**src/rtl/wd_kicker_if.sv**
```systemverilog
// wd_kicker_if -- 68k-side bus signals between the watchdog kicker and the system.
//   master (kicker): drives BUSREQ, nLDS, RW, A23Z, A22Z, M68K_ADDR_U[21:17], M68K_ADDR_L[12:1];
//                    receives BUSGNT (arbiter grant) and nRESET_IN (watchdog-driven system reset).
//   slave  (system): the mirror image.
interface wd_kicker_if;
  logic        BUSREQ;
  logic        BUSGNT;
  logic        nLDS;
  logic        RW;
  logic        A23Z;
  logic        A22Z;
  logic [4:0]  M68K_ADDR_U;
  logic [11:0] M68K_ADDR_L;
  logic        nRESET_IN;

  modport master (
    output BUSREQ, nLDS, RW, A23Z, A22Z, M68K_ADDR_U, M68K_ADDR_L,
    input  BUSGNT, nRESET_IN
  );

  modport slave (
    input  BUSREQ, nLDS, RW, A23Z, A22Z, M68K_ADDR_U, M68K_ADDR_L,
    output BUSGNT, nRESET_IN
  );
endinterface

```
**src/rtl/wd_kicker.sv**
```systemverilog
// wd_kicker -- periodically acquires the 68k bus and writes a byte to the watchdog at
// 0x300001, keeping the watchdog from resetting the system.
// Ports:
//   WDCLK      clock; all state changes on its rising edge
//   nRST       asynchronous active-low reset
//   EN         kicking enable
//   PERIOD     idle cycles between kicks (0 treated as 1)
//   bus        bus request/grant, strobe, direction, address, observed system reset
//   KICK_CNT   completed kicks, saturating at 255
//   RST_CNT    observed system reset pulses, saturating at 15
//   TIMEOUT    one-cycle pulse when a bus grant wait expires
module wd_kicker #(
  parameter int unsigned STROBE_LEN  = 2,
  parameter int unsigned GNT_TIMEOUT = 15
) (
  input  logic              WDCLK,
  input  logic              nRST,
  input  logic              EN,
  input  logic [3:0]        PERIOD,
  wd_kicker_if.master       bus,
  output logic [7:0]        KICK_CNT,
  output logic [3:0]        RST_CNT,
  output logic              TIMEOUT
);

  typedef enum logic [2:0] {
    StIdle, StWait, StReq, StAddr, StStrobe, StRel, StHold
  } state_e;

  localparam logic [3:0] GntLast = 4'(GNT_TIMEOUT - 1);
  localparam logic [2:0] StrbLen = 3'(STROBE_LEN);

  state_e     state_q, state_d;
  logic [3:0] period_cnt_q, period_cnt_d;
  logic [3:0] gnt_cnt_q, gnt_cnt_d;
  logic [2:0] strb_cnt_q, strb_cnt_d;
  logic [7:0] kick_cnt_q, kick_cnt_d;
  logic [3:0] rst_cnt_q, rst_cnt_d;
  logic       timeout_q, timeout_d;
  logic [3:0] reload;
  logic       in_cycle;

  assign reload = (PERIOD == 4'd0) ? 4'd1 : PERIOD;

  always_comb begin
    state_d      = state_q;
    period_cnt_d = period_cnt_q;
    gnt_cnt_d    = gnt_cnt_q;
    strb_cnt_d   = strb_cnt_q;
    kick_cnt_d   = kick_cnt_q;
    rst_cnt_d    = rst_cnt_q;
    timeout_d    = 1'b0;
    if (!bus.nRESET_IN) begin
      // System reset overrides everything; count only the first cycle of each low pulse.
      state_d = StHold;
      if (state_q != StHold && rst_cnt_q != 4'hf) rst_cnt_d = rst_cnt_q + 4'd1;
    end else begin
      unique case (state_q)
        StIdle: begin
          if (EN) begin
            state_d      = StWait;
            period_cnt_d = reload;
          end
        end
        StWait: begin
          if (!EN) begin
            state_d = StIdle;
          end else if (period_cnt_q <= 4'd1) begin
            state_d      = StReq;
            period_cnt_d = 4'd0;
            gnt_cnt_d    = 4'd0;
          end else begin
            period_cnt_d = period_cnt_q - 4'd1;
          end
        end
        StReq: begin
          if (bus.BUSGNT) begin
            state_d   = StAddr;
            gnt_cnt_d = 4'd0;
          end else if (gnt_cnt_q == GntLast) begin
            state_d      = StWait;
            period_cnt_d = reload;
            gnt_cnt_d    = 4'd0;
            timeout_d    = 1'b1;
          end else begin
            gnt_cnt_d = gnt_cnt_q + 4'd1;
          end
        end
        StAddr: begin
          state_d    = StStrobe;
          strb_cnt_d = 3'd1;
        end
        StStrobe: begin
          if (strb_cnt_q == StrbLen) state_d = StRel;
          else strb_cnt_d = strb_cnt_q + 3'd1;
        end
        StRel: begin
          if (kick_cnt_q != 8'hff) kick_cnt_d = kick_cnt_q + 8'd1;
          if (EN) begin
            state_d      = StWait;
            period_cnt_d = reload;
          end else begin
            state_d = StIdle;
          end
        end
        StHold: begin
          if (EN) begin
            state_d      = StWait;
            period_cnt_d = reload;
          end else begin
            state_d = StIdle;
          end
        end
        default: state_d = StIdle;
      endcase
    end
  end

  always_ff @(posedge WDCLK or negedge nRST) begin
    if (!nRST) begin
      state_q      <= StIdle;
      period_cnt_q <= 4'd0;
      gnt_cnt_q    <= 4'd0;
      strb_cnt_q   <= 3'd0;
      kick_cnt_q   <= 8'd0;
      rst_cnt_q    <= 4'd0;
      timeout_q    <= 1'b0;
    end else begin
      state_q      <= state_d;
      period_cnt_q <= period_cnt_d;
      gnt_cnt_q    <= gnt_cnt_d;
      strb_cnt_q   <= strb_cnt_d;
      kick_cnt_q   <= kick_cnt_d;
      rst_cnt_q    <= rst_cnt_d;
      timeout_q    <= timeout_d;
    end
  end

  // Bus outputs decode straight from the state register, so an async reset or entry into
  // HOLD returns them to idle without waiting for another edge. Address and RW are held
  // across ADDR..REL so they are stable for the whole strobe.
  always_comb begin
    in_cycle        = (state_q == StAddr) || (state_q == StStrobe) || (state_q == StRel);
    bus.BUSREQ      = in_cycle || (state_q == StReq);
    bus.RW          = !in_cycle;
    bus.nLDS        = (state_q != StStrobe);
    bus.A23Z        = 1'b0;
    bus.A22Z        = 1'b0;
    bus.M68K_ADDR_U = in_cycle ? 5'b11000 : 5'b00000;
    bus.M68K_ADDR_L = 12'd0;
  end

  assign KICK_CNT = kick_cnt_q;
  assign RST_CNT  = rst_cnt_q;
  assign TIMEOUT  = timeout_q;

endmodule
```
**src/flat_wrapper.sv**
```systemverilog
// flat-port wrapper written by rule: the top's interface ports become plain ports
module wd_kicker_flat 
#(
  parameter int unsigned STROBE_LEN  = 2,
  parameter int unsigned GNT_TIMEOUT = 15
)
  (WDCLK, nRST, EN, PERIOD, KICK_CNT, RST_CNT, TIMEOUT, bus_BUSREQ, bus_nLDS, bus_RW, bus_A23Z, bus_A22Z, bus_M68K_ADDR_U, bus_M68K_ADDR_L, bus_BUSGNT, bus_nRESET_IN);
  wd_kicker_if bus_i ();
  input  logic WDCLK;
  input  logic nRST;
  input  logic EN;
  input  logic [3:0] PERIOD;
  output logic [7:0] KICK_CNT;
  output logic [3:0] RST_CNT;
  output logic TIMEOUT;
  output wire logic [$bits(bus_i.BUSREQ)-1:0] bus_BUSREQ;
  output wire logic [$bits(bus_i.nLDS)-1:0] bus_nLDS;
  output wire logic [$bits(bus_i.RW)-1:0] bus_RW;
  output wire logic [$bits(bus_i.A23Z)-1:0] bus_A23Z;
  output wire logic [$bits(bus_i.A22Z)-1:0] bus_A22Z;
  output wire logic [$bits(bus_i.M68K_ADDR_U)-1:0] bus_M68K_ADDR_U;
  output wire logic [$bits(bus_i.M68K_ADDR_L)-1:0] bus_M68K_ADDR_L;
  input wire logic [$bits(bus_i.BUSGNT)-1:0] bus_BUSGNT;
  input wire logic [$bits(bus_i.nRESET_IN)-1:0] bus_nRESET_IN;
  assign bus_BUSREQ = bus_i.BUSREQ;
  assign bus_nLDS = bus_i.nLDS;
  assign bus_RW = bus_i.RW;
  assign bus_A23Z = bus_i.A23Z;
  assign bus_A22Z = bus_i.A22Z;
  assign bus_M68K_ADDR_U = bus_i.M68K_ADDR_U;
  assign bus_M68K_ADDR_L = bus_i.M68K_ADDR_L;
  assign bus_i.BUSGNT = bus_BUSGNT;
  assign bus_i.nRESET_IN = bus_nRESET_IN;
  wd_kicker #(.STROBE_LEN(STROBE_LEN), .GNT_TIMEOUT(GNT_TIMEOUT)) u_core (.WDCLK(WDCLK), .nRST(nRST), .EN(EN), .PERIOD(PERIOD), .bus(bus_i), .KICK_CNT(KICK_CNT), .RST_CNT(RST_CNT), .TIMEOUT(TIMEOUT));
endmodule
```
**config.mk**
```make
export PLATFORM = asap7
export DESIGN_NAME = wd_kicker_flat
export DESIGN_NICKNAME = d
export VERILOG_FILES = /design/src/rtl/wd_kicker_if.sv /design/src/rtl/wd_kicker.sv /design/src/flat_wrapper.sv
export SDC_FILE = /design/constraint.sdc
export NUM_CORES = 1
export LEC_CHECK = 0
export BUFFER_PORTS_ARGS = -buffer_cell BUFx2_ASAP7_75t_R
export CORE_MARGIN = 1
export CORE_UTILIZATION = 55
export CORNER = BC
export CTS_BUF_LIST = BUFx8_ASAP7_75t_R
export DETAILED_ROUTE_END_ITERATION = 8
export PLACE_DENSITY = 0.81
export RECOVER_POWER = 50
export SETUP_SLACK_MARGIN = 15.0
export SYNTH_ARGS = -nofsm -noshare
export SYNTH_HDL_FRONTEND = slang
export SYNTH_SLANG_ARGS = --single-unit
```
**constraint.sdc**
```tcl
# times in ps, capacitances in fF
create_clock -name WDCLK -period 413 [get_ports WDCLK]
set_input_delay 61.95 -clock WDCLK [delete_from_list [all_inputs] [get_ports WDCLK]]
set_output_delay 61.95 -clock WDCLK [all_outputs]
set_load 2 [all_outputs]
```
==> results of run 1 <==
-- per-layer routing --
layer,wire length (um),track usage,vias up
M7,0,0,-
M6,0,0,0
M5,24,0.02902,0
M4,46,0.01970,29
M3,218,0.1445,119
M2,148,0.1606,970
M1,-,-,700
-- flip-flops by register name, summed over array words and instances (netlist names) --
signal and count:
u_core.KICK_CNT 8, u_core.RST_CNT 4, u_core.TIMEOUT 1, u_core.gnt_cnt_q 4, u_core.period_cnt_q 4, u_core.state_q 3, u_core.strb_cnt_q 3
-- power by group through the flow --
stage          registers, mW  clock network [mW]  logic [mW]
2_1_floorplan          0.199                   0       0.192
3_3_place_gp           0.217                   0       0.209
3_5_place_dp           0.218                   0       0.211
4_1_cts                0.216              0.0658       0.212
5_1_grt                0.221              0.0684       0.221
6_report               0.216              0.0649       0.211
-- worst max-delay path: stages (launching register included) --
cell	delay, ps
DFFASRHQNx1	78
NOR2x1	21
AND2x2	22
AO21x1	23
AO21x1	18
BUFx2	16
-- layout by cell type (no fill, tap or decap), types with 4 or more instances in the layout --
cell,count
BUFx2,26
AO21x1,16
AOI21x1,4
OR3x1,11
DFFASRHQNx1,27
NAND2x1,9
OA21x2,6
TIEHIx1,27
AND2x2,9
OR4x1,4
AND3x1,7
OAI21x1,6
INVx1,29
TIELOx1,17
XNOR2x2,4
-- metrics by stage --
stage	instances	utilization	power, mW	hold slack, ps
3_5_place_dp	289	0.6321	0.4292	38.04
6_report	293	0.6448	0.4915	37.92
5_1_grt	293	0.6448	0.5105	39.08
2_1_floorplan	238	-	0.3909	36.88
3_3_place_gp	289	0.6321	0.4266	37.83
4_1_cts	293	0.6448	0.4935	38.25
-- area by class of cell --
class | count | share of cell area
Sequential cell | 27 | 0.3456
Timing Repair Buffer | 26 | 0.06401
Multi-Input combinational cell | 112 | 0.4087
Tap cell | 50 | 0.04924
Tie cell | 44 | 0.06499
Clock buffer | 3 | 0.01773
Clock inverter | 1 | 0.001969
Inverter | 30 | 0.04776
-- cell families (layout without fill, tap and decap cells) --
group	after synthesis	count (layout)	synth area share
flops	27	27	0.3977
compound gates	45	45	0.1994
buf+inv	55	60	0.1286
simple gates	62	62	0.2391
other cells	2	44	0.003399
xor+xnor	5	5	0.03173
-- worst max path at each step --
stage / cells after the start / slack, ps / start / end
after CTS: 5 / 135 / u_core.state_q[1] / bus_BUSREQ
after global placement: 6 / 168 / bus_nRESET_IN / u_core.KICK_CNT[5]
final: 5 / 136 / u_core.state_q[1] / bus_BUSREQ
after floorplan: 5 / 204 / u_core.state_q[0] / bus_BUSREQ
after detailed placement: 6 / 166 / bus_nRESET_IN / u_core.KICK_CNT[5]
after global routing: 5 / 130 / u_core.state_q[1] / bus_BUSREQ
==> reports/results.ini, run 1 <==
[place]
gp_congestion=0.5236
dp_hpwl_um=341.9
pre_cts_ws_ps=165.7
port_buffers=26
placed_cell_area_um2=29.03

[floorplanning]
rows=25
die_w_um=8.840
start_util=0.5603
io_pins=44
die_height_um=8.840
core_area_um2=45.93
die-area_um2=78.15

[power]
pwr_density_cell_nw_per_um2=16600
leakage_nw=13.94
p_sw_uw=196.2
irDropWorstVdd_mv=2.852
power_frac_seq=0.439
p_sw_frac=0.3992
pwr-share-clk=0.132
internal_power_uw=295.3
combPwrFrac=0.429

[critical_path]
crit_path_end_kind=output port
rr_worst_depth=5
worstSetupPathType=reg -> out
startpoint_type=register
cp_max_fo=10
reg2reg_to=u_core.KICK_CNT[5]
r2r-start=u_core.state_q[1]
arrival_ps=215
r2r_setup_slack_ps=182
cp.required_ps=351

[final_layout]
drive_gt1_frac=0.2675
nets=253
multi_input_area_um2=12.10
fillers=244
diodes=0
fin_area_um2=29.61
seq_area_um2=10.24
area_growth_pct=15.07

[clocking]
cts_max_level=1
cts_made_buffers=3
post_cts_resized=0
cts_sinks=27
clkLatencyLatePin_ps=35
cts_tree=done
path_clk_slew_ps=14
cts_root_buf=BUFx8
cts_setup_buffers=0
cts_buffer_depth=2
cts_hold_buffers=0

[drt]
route.final.wire_length_um=438
num_vias=1818
initialDrtViolationCount=73
drt_first_pass_iters=3
vias_per_cell=6.205
antenna_left=0
wl_per_cell_um=1.495
post-route-drc-count=0

[yosys]
synth_area_leader_cell=DFFASRHQNx1
avgSynthCellArea_um2=0.1313
synthTopCellsByArea=DFFASRHQNx1 40%, BUFx2 6.8%, AO21x1 5.4%
ys.warnings.count=1
synth_top_area_frac=0.3977
yosys-top-cells-count=29 x INVx1, 27 x DFFASRHQNx1, 24 x BUFx2, 16 x AO21x1, 11 x OR3x1
synthFlopType=DFFASRHQNx1
yosysSeqAreaShare=0.3977
yosysMostFrequentCell=INVx1
synth-async-reset-ratio=1.000
synth_seq_cells=27
synthesis.area_um2=25.73
yosysUniqueCellTypes=39
synthCells=196

[run]
maxCapViolCount=0

[sta]
fin_ws_ps=135.9
hold_viol_final=0
setup_tns_ps=0
final-setup-viol-count=0
slew_headroom=0.7253
finalCriticalPeriod_ps=277.1
maxSlewViolCount=0
tightest_slew_ps=87.91
rsz0062_at_grt=false
skew_ps=1.667
period_share=0.6709
clock.fmax_ghz=3.609

[grt]
grt_pass1_vias=1716
grt_max_degree=28
grt_first_pass_wirelength_um=739
grt-ovfl-total=0
track_usage=0.07263

[min_path]
min_from=u_core.strb_cnt_q[2]
hold_depth=1
holdPathEnd=u_core.strb_cnt_q[2]
min_path_type=reg -> reg

[run_status]
status=finished clean

Note: power is estimated with default switching activity, not from simulation.
==> run 2: changes to the inputs <==
--- a/config.mk
+++ b/config.mk
@@ -5,13 +5,14 @@
 export SDC_FILE = /design/constraint.sdc
 export NUM_CORES = 1
 export LEC_CHECK = 0
+export ABC_AREA = 1
 export BUFFER_PORTS_ARGS = -buffer_cell BUFx2_ASAP7_75t_R
 export CORE_MARGIN = 1
 export CORE_UTILIZATION = 55
 export CORNER = BC
 export CTS_BUF_LIST = BUFx8_ASAP7_75t_R
 export DETAILED_ROUTE_END_ITERATION = 8
-export PLACE_DENSITY = 0.81
+export PLACE_DENSITY = 0.8
 export RECOVER_POWER = 50
 export SETUP_SLACK_MARGIN = 15.0
 export SYNTH_ARGS = -nofsm -noshare
==> constraint.sdc (replaced) <==
# times in ps, capacitances in fF
create_clock -name WDCLK -period 260 [get_ports WDCLK]
set_input_delay 39 -clock WDCLK [delete_from_list [all_inputs] [get_ports WDCLK]]
set_output_delay 39 -clock WDCLK [all_outputs]
set_load 2 [all_outputs]
==> run 2 against run 1 <==
Combinational power increased to 2.6 times the previous value. Die area increased by 19%. Synthesized cell count increased by 31%. Clock power increased by 68%. Hold slack got worse by 23 ps. First-iteration DRC count decreased by 63%. Area after synthesis increased by 25%. Clock-buffer cell count unchanged. Non-clock buffer count increased by 7. Sequential share of layout area decreased by 6.6 points. Highest routed layer unchanged.
==> reports/results.ini, run 2 <==
[clocking]
cts_tree=done
cts_made_buffers=3
cts_max_level=1
cts_root_buf=BUFx8
path_clk_slew_ps=15
clkLatencyLatePin_ps=36
cts_sinks=27
cts_buffer_depth=2
cts_hold_buffers=0

[power]
combPwrFrac=0.597
pwr-share-clk=0.119
p_sw_uw=432.7
internal_power_uw=488.3
irDropWorstVdd_mv=5.962
leakage_nw=18.57
p_sw_frac=0.4698
power_frac_seq=0.284
pwr_density_cell_nw_per_um2=25190

[drt]
num_vias=2066
wl_per_cell_um=1.368
post-route-drc-count=0
vias_per_cell=5.629
drt_first_pass_iters=3
initialDrtViolationCount=27
antenna_left=0
route.final.wire_length_um=502

[min_path]
min_path_type=in -> async

[yosys]
yosys-top-cells-count=53 x NAND2x1, 32 x INVx1, 27 x DFFASRHQNx1, 27 x NOR2x1, 27 x OAI21x1
synth_comb_area_leader=simple AND/OR/NAND/NOR gates
synth_fa_ha_area_frac=0
synth_top_area_frac=0.3169
synth_xor_xnor_area_share=0.06456
synth-compound-area-share=0.1549
yosysUniqueCellTypes=33
avgSynthCellArea_um2=0.1257
synth-async-reset-ratio=1.000
ys.warnings.count=1
synth_seq_cells=27
synth-simple-area-share=0.3368
yosysMostFrequentCell=NAND2x1
synth_area_leader_cell=DFFASRHQNx1
synthFlopType=DFFASRHQNx1
yosysSeqAreaShare=0.3169
synthesis.area_um2=32.30
synthCells=257
synthTopCellsByArea=DFFASRHQNx1 32%, NAND2x1 14%, OAI21x1 9.8%

[floorplanning]
rows=28
io_pins=44
start_util=0.5610
die-area_um2=93.35
core_area_um2=57.56
die_height_um=9.662
die_w_um=9.662

[grt]
grt-ovfl-total=0
grt_max_degree=28
track_usage=0.07071
grt_pass1_vias=1948
grt_first_pass_wirelength_um=843

[run_status]
status=finished clean

[sta]
setup_tns_ps=0
maxSlewViolCount=0
skew_ps=2.168
tightest_slew_ps=88.02
rsz0062_at_grt=false
period_share=0.9128
finalCriticalPeriod_ps=237.3
clock.fmax_ghz=4.214
hold_viol_final=0
slew_headroom=0.7249
final-setup-viol-count=0

[run]
maxCapViolCount=0

[final_layout]
final_common_cell=NAND2x1
fillers=330
post-route-util=0.6353
drive_gt1_frac=0.2283
most-common-layout-cells=53 x NAND2x1, 32 x INVx1, 28 x BUFx2
area_growth_pct=13.23
nets=321
largest_reg_flops=8
diodes=0

[critical_path]
worstSetupPathType=reg -> out
startpoint_type=register
rr_worst_depth=8
arrival_ps=198
cp.required_ps=221
crit_path_end_kind=output port
cp_max_fo=9

[place]
port_buffers=26
gp_congestion=0.5253
dp_hpwl_um=406.9

-- run 2: cell types whose count changed after synthesis, moves of 5 or more --
cell,previous run,this run
AO21x1,16,5
BUFx2,24,19
NAND2x1,9,53
NOR2x1,3,27
OAI21x1,6,27
OR3x1,11,1
XOR2x2,0,13
-- run 2: kinds of logic after synthesis --
| kind of cell | count (synthesis) |
|---|---|
| other cells | 2 |
| compound gates | 43 |
| simple gates | 111 |
| flops | 27 |
| buf+inv | 61 |
| xor+xnor | 13 |
-- run 2: stage by stage --
stage	instance area (um^2)	cells	hold WS, ps	worst slack (ps)	total power, mW
3_5_place_dp	35.55	358	37.21	51.78	0.8015
4_1_cts	36.16	362	16.03	21.27	0.9105
5_1_grt	36.57	367	17.29	15.56	0.9574
6_report	36.57	367	14.43	22.68	0.9210
2_1_floorplan	34.13	299	22.10	64.92	0.7502
3_3_place_gp	35.55	358	36.85	54.71	0.7973
-- run 2: final cells by class --
cell class	instances	area, um^2	area share
well taps	56	1.633	0.04466
inverters	36	1.720	0.04705
tie cells	44	1.925	0.05263
clock inverters	1	0.08748	0.002392
multi-input cells	167	17.96	0.4912
clock buffers	3	0.5249	0.01435
flip-flops and latches	27	10.24	0.2799
repair buffers	33	2.479	0.06778
-- run 2: path summary, 6_finish.rpt --
check | slack, ps | end | start
max | 23 | bus_M68K_ADDR_U[3] | u_core.state_q[2]
min reg2reg | 38 | u_core.RST_CNT[3] | u_core.RST_CNT[3]
max reg2reg | 46 | u_core.period_cnt_q[0] | u_core.state_q[2]
min | 14 | u_core.period_cnt_q[2] | nRST
max in group asynchronous | 228 | u_core.state_q[2] | nRST
min in group WDCLK | 31 | u_core.period_cnt_q[0] | PERIOD[0]
-- run 2: critical path, cell delays in order (launching register included) --
cell and delay [ps]:
DFFASRHQNx1 55, BUFx2 33, INVx2 15, NAND2x1 14
AND2x2 20, INVx1 8, BUFx2 16
-- run 2: routing by layer --
layer	track usage	vias to the layer above	wire, um
M1	-	840	-
M2	0.1635	1111	196
M3	0.1348	93	234
M4	0.02358	22	47
M5	0.02460	0	24
M6	0	0	0
M7	0	-	0
-- run 2: power by group through the flow --
| stage | clock, mW | combinational (mW) | sequential, mW |
|---|---|---|---|
| 2_1_floorplan | 0 | 0.489 | 0.262 |
| 3_5_place_dp | 0 | 0.524 | 0.278 |
| 4_1_cts | 0.111 | 0.525 | 0.275 |
| 5_1_grt | 0.114 | 0.576 | 0.267 |
| 3_3_place_gp | 0 | 0.521 | 0.277 |
| 6_report | 0.109 | 0.550 | 0.262 |
-- run 2: repair_timing --
action,in CTS,in global routing
endpoints found under the hold margin,0,0
setup endpoints to repair,0,1
resized for setup,0,0
setup buffers,0,5
==> run 3: changes to the inputs <==
--- a/config.mk
+++ b/config.mk
@@ -8,11 +8,11 @@
 export ABC_AREA = 1
 export BUFFER_PORTS_ARGS = -buffer_cell BUFx2_ASAP7_75t_R
 export CORE_MARGIN = 1
-export CORE_UTILIZATION = 55
+export CORE_UTILIZATION = 58
 export CORNER = BC
 export CTS_BUF_LIST = BUFx8_ASAP7_75t_R
 export DETAILED_ROUTE_END_ITERATION = 8
-export PLACE_DENSITY = 0.8
+export PLACE_DENSITY = 0.83
 export RECOVER_POWER = 50
 export SETUP_SLACK_MARGIN = 15.0
 export SYNTH_ARGS = -nofsm -noshare
==> run 3 against run 2 <==
Clock-buffer cell count stayed put. Critical path depth is 2 lower. Routed wire length is 2.8% higher. Cell area is 1.2% lower. Total power is 1.4% lower. Sequential power is 5% higher. Hold slack worse by 3.2 ps. Via count is 0.97% higher. Critical endpoint is now bus_nLDS.
==> reports/results.ini, run 3 (synthesized netlist as in run 2, its figures left out) <==
[sta]
finalCriticalPeriod_ps=239.3
slew_headroom=0.6950
period_share=0.9203
rsz0062_at_grt=false
tightest_slew_ps=97.60
setup_tns_ps=0
final-setup-viol-count=0
hold_viol_final=0
clock.fmax_ghz=4.179
skew_ps=4.422
maxSlewViolCount=0

[final_layout]
diodes=0
largest_reg_flops=8
most-common-layout-cells=53 x NAND2x1, 32 x INVx1
final_common_cell=NAND2x1
area_growth_pct=11.83
drive_gt1_frac=0.2157
fin_area_um2=36.11
nets=316

[clocking]
cts_made_buffers=3
cts_setup_buffers=0
cts_max_level=1
cts_sinks=27
path_clk_slew_ps=21
cts_buffer_depth=2
clkLatencyLatePin_ps=39
cts_tree=done
cts_hold_buffers=0
cts_root_buf=BUFx8
post_cts_resized=0

[drt]
vias_per_cell=5.794
wl_per_cell_um=1.433
antenna_left=0
num_vias=2086
initialDrtViolationCount=53
post-route-drc-count=0
route.final.wire_length_um=516
drt_first_pass_iters=2

[floorplanning]
start_util=0.5988
die_w_um=9.461
core_area_um2=53.93
rows=27
die_height_um=9.461
io_pins=44
die-area_um2=89.51

[critical_path]
r2r-start=u_core.state_q[1]
rr_worst_depth=4
worstSetupPathType=reg -> out
arrival_ps=200
r2r_setup_slack_ps=46
cp_max_fo=7
cp.required_ps=221
crit_path_end_kind=output port
reg2reg_to=u_core.gnt_cnt_q[2]
startpoint_type=register

[power]
pwr_density_cell_nw_per_um2=25160
irDropWorstVdd_mv=5.427
leakage_nw=18.27
power_uw=908.5

[place]
placed_cell_area_um2=35.49
dp_hpwl_um=424.3
gp_congestion=0.5482
port_buffers=26

[grt]
grt_max_degree=28
track_usage=0.07662
grt-ovfl-total=0
grt_first_pass_wirelength_um=887
grt_pass1_vias=2024

[run]
maxCapViolCount=0

[run_status]
status=finished clean

[min_path]
min_path_type=in -> async

run 3: final cells by class:
| class | instances | area [um^2] |
|---|---|---|
| Sequential cell | 27 | 10.24 |
| Tap cell | 54 | 1.575 |
| Fill cell | 305 | 17.82 |
| Tie cell | 44 | 1.925 |
| Clock buffer | 3 | 0.5249 |
| Clock inverter | 1 | 0.1021 |
| Timing Repair Buffer | 28 | 2.070 |
| Inverter | 36 | 1.720 |
| Multi-Input combinational cell | 167 | 17.96 |
run 3: per-layer routing:
metal  wire length (um)  GRT usage  part of all wire  up-vias
M1                    -          -                 -      831
M2                  191     0.1659              0.37     1128
M3                  251     0.1580              0.49      103
M4                   52    0.02128              0.10       24
M5                   21    0.02755             0.041        0
M6                    0          0                 0        0
M7                    0          0                 0        -
run 3: power by group:
group          total, mW  leakage (nW)  switching [mW]  internal, mW
logic              0.522          14.7           0.306         0.216
registers          0.274          3.00          0.0688         0.206
clock network      0.112         0.538          0.0559        0.0559
run 3: worst max-delay path, cell delays in order, from the launching register on:
cell and delay, ps:
DFFASRHQNx1 71, NAND2x1 38, NOR2x1 24, INVx1 10, BUFx2 16
run 3: worst max path at each step:
| stage | slack, ps | cells past startpoint | start | endpoint |
|---|---|---|---|---|
| 3_5_place_dp | 51 | 7 | u_core.state_q[2] | u_core.gnt_cnt_q[0] |
| 2_1_floorplan | 65 | 8 | u_core.state_q[0] | u_core.period_cnt_q[0] |
| 6_report | 21 | 4 | u_core.state_q[1] | bus_nLDS |
| 5_1_grt | 15 | 4 | u_core.state_q[1] | bus_nLDS |
| 4_1_cts | 23 | 5 | u_core.state_q[0] | bus_nLDS |
| 3_3_place_gp | 53 | 7 | u_core.state_q[2] | u_core.gnt_cnt_q[2] |
run 3: through the flow:
stage / worst slack, ps / utilization / std cells / hold slack (ps)
floorplan: 64.92 / - / 299 / 22.10
global placement: 53.16 / 0.6580 / 356 / 37.01
detailed placement: 50.58 / 0.6580 / 356 / 37.75
CTS: 23.16 / 0.6696 / 360 / 16.15
global route: 15.34 / 0.6696 / 360 / 13.84
finish: 20.72 / 0.6696 / 360 / 11.25
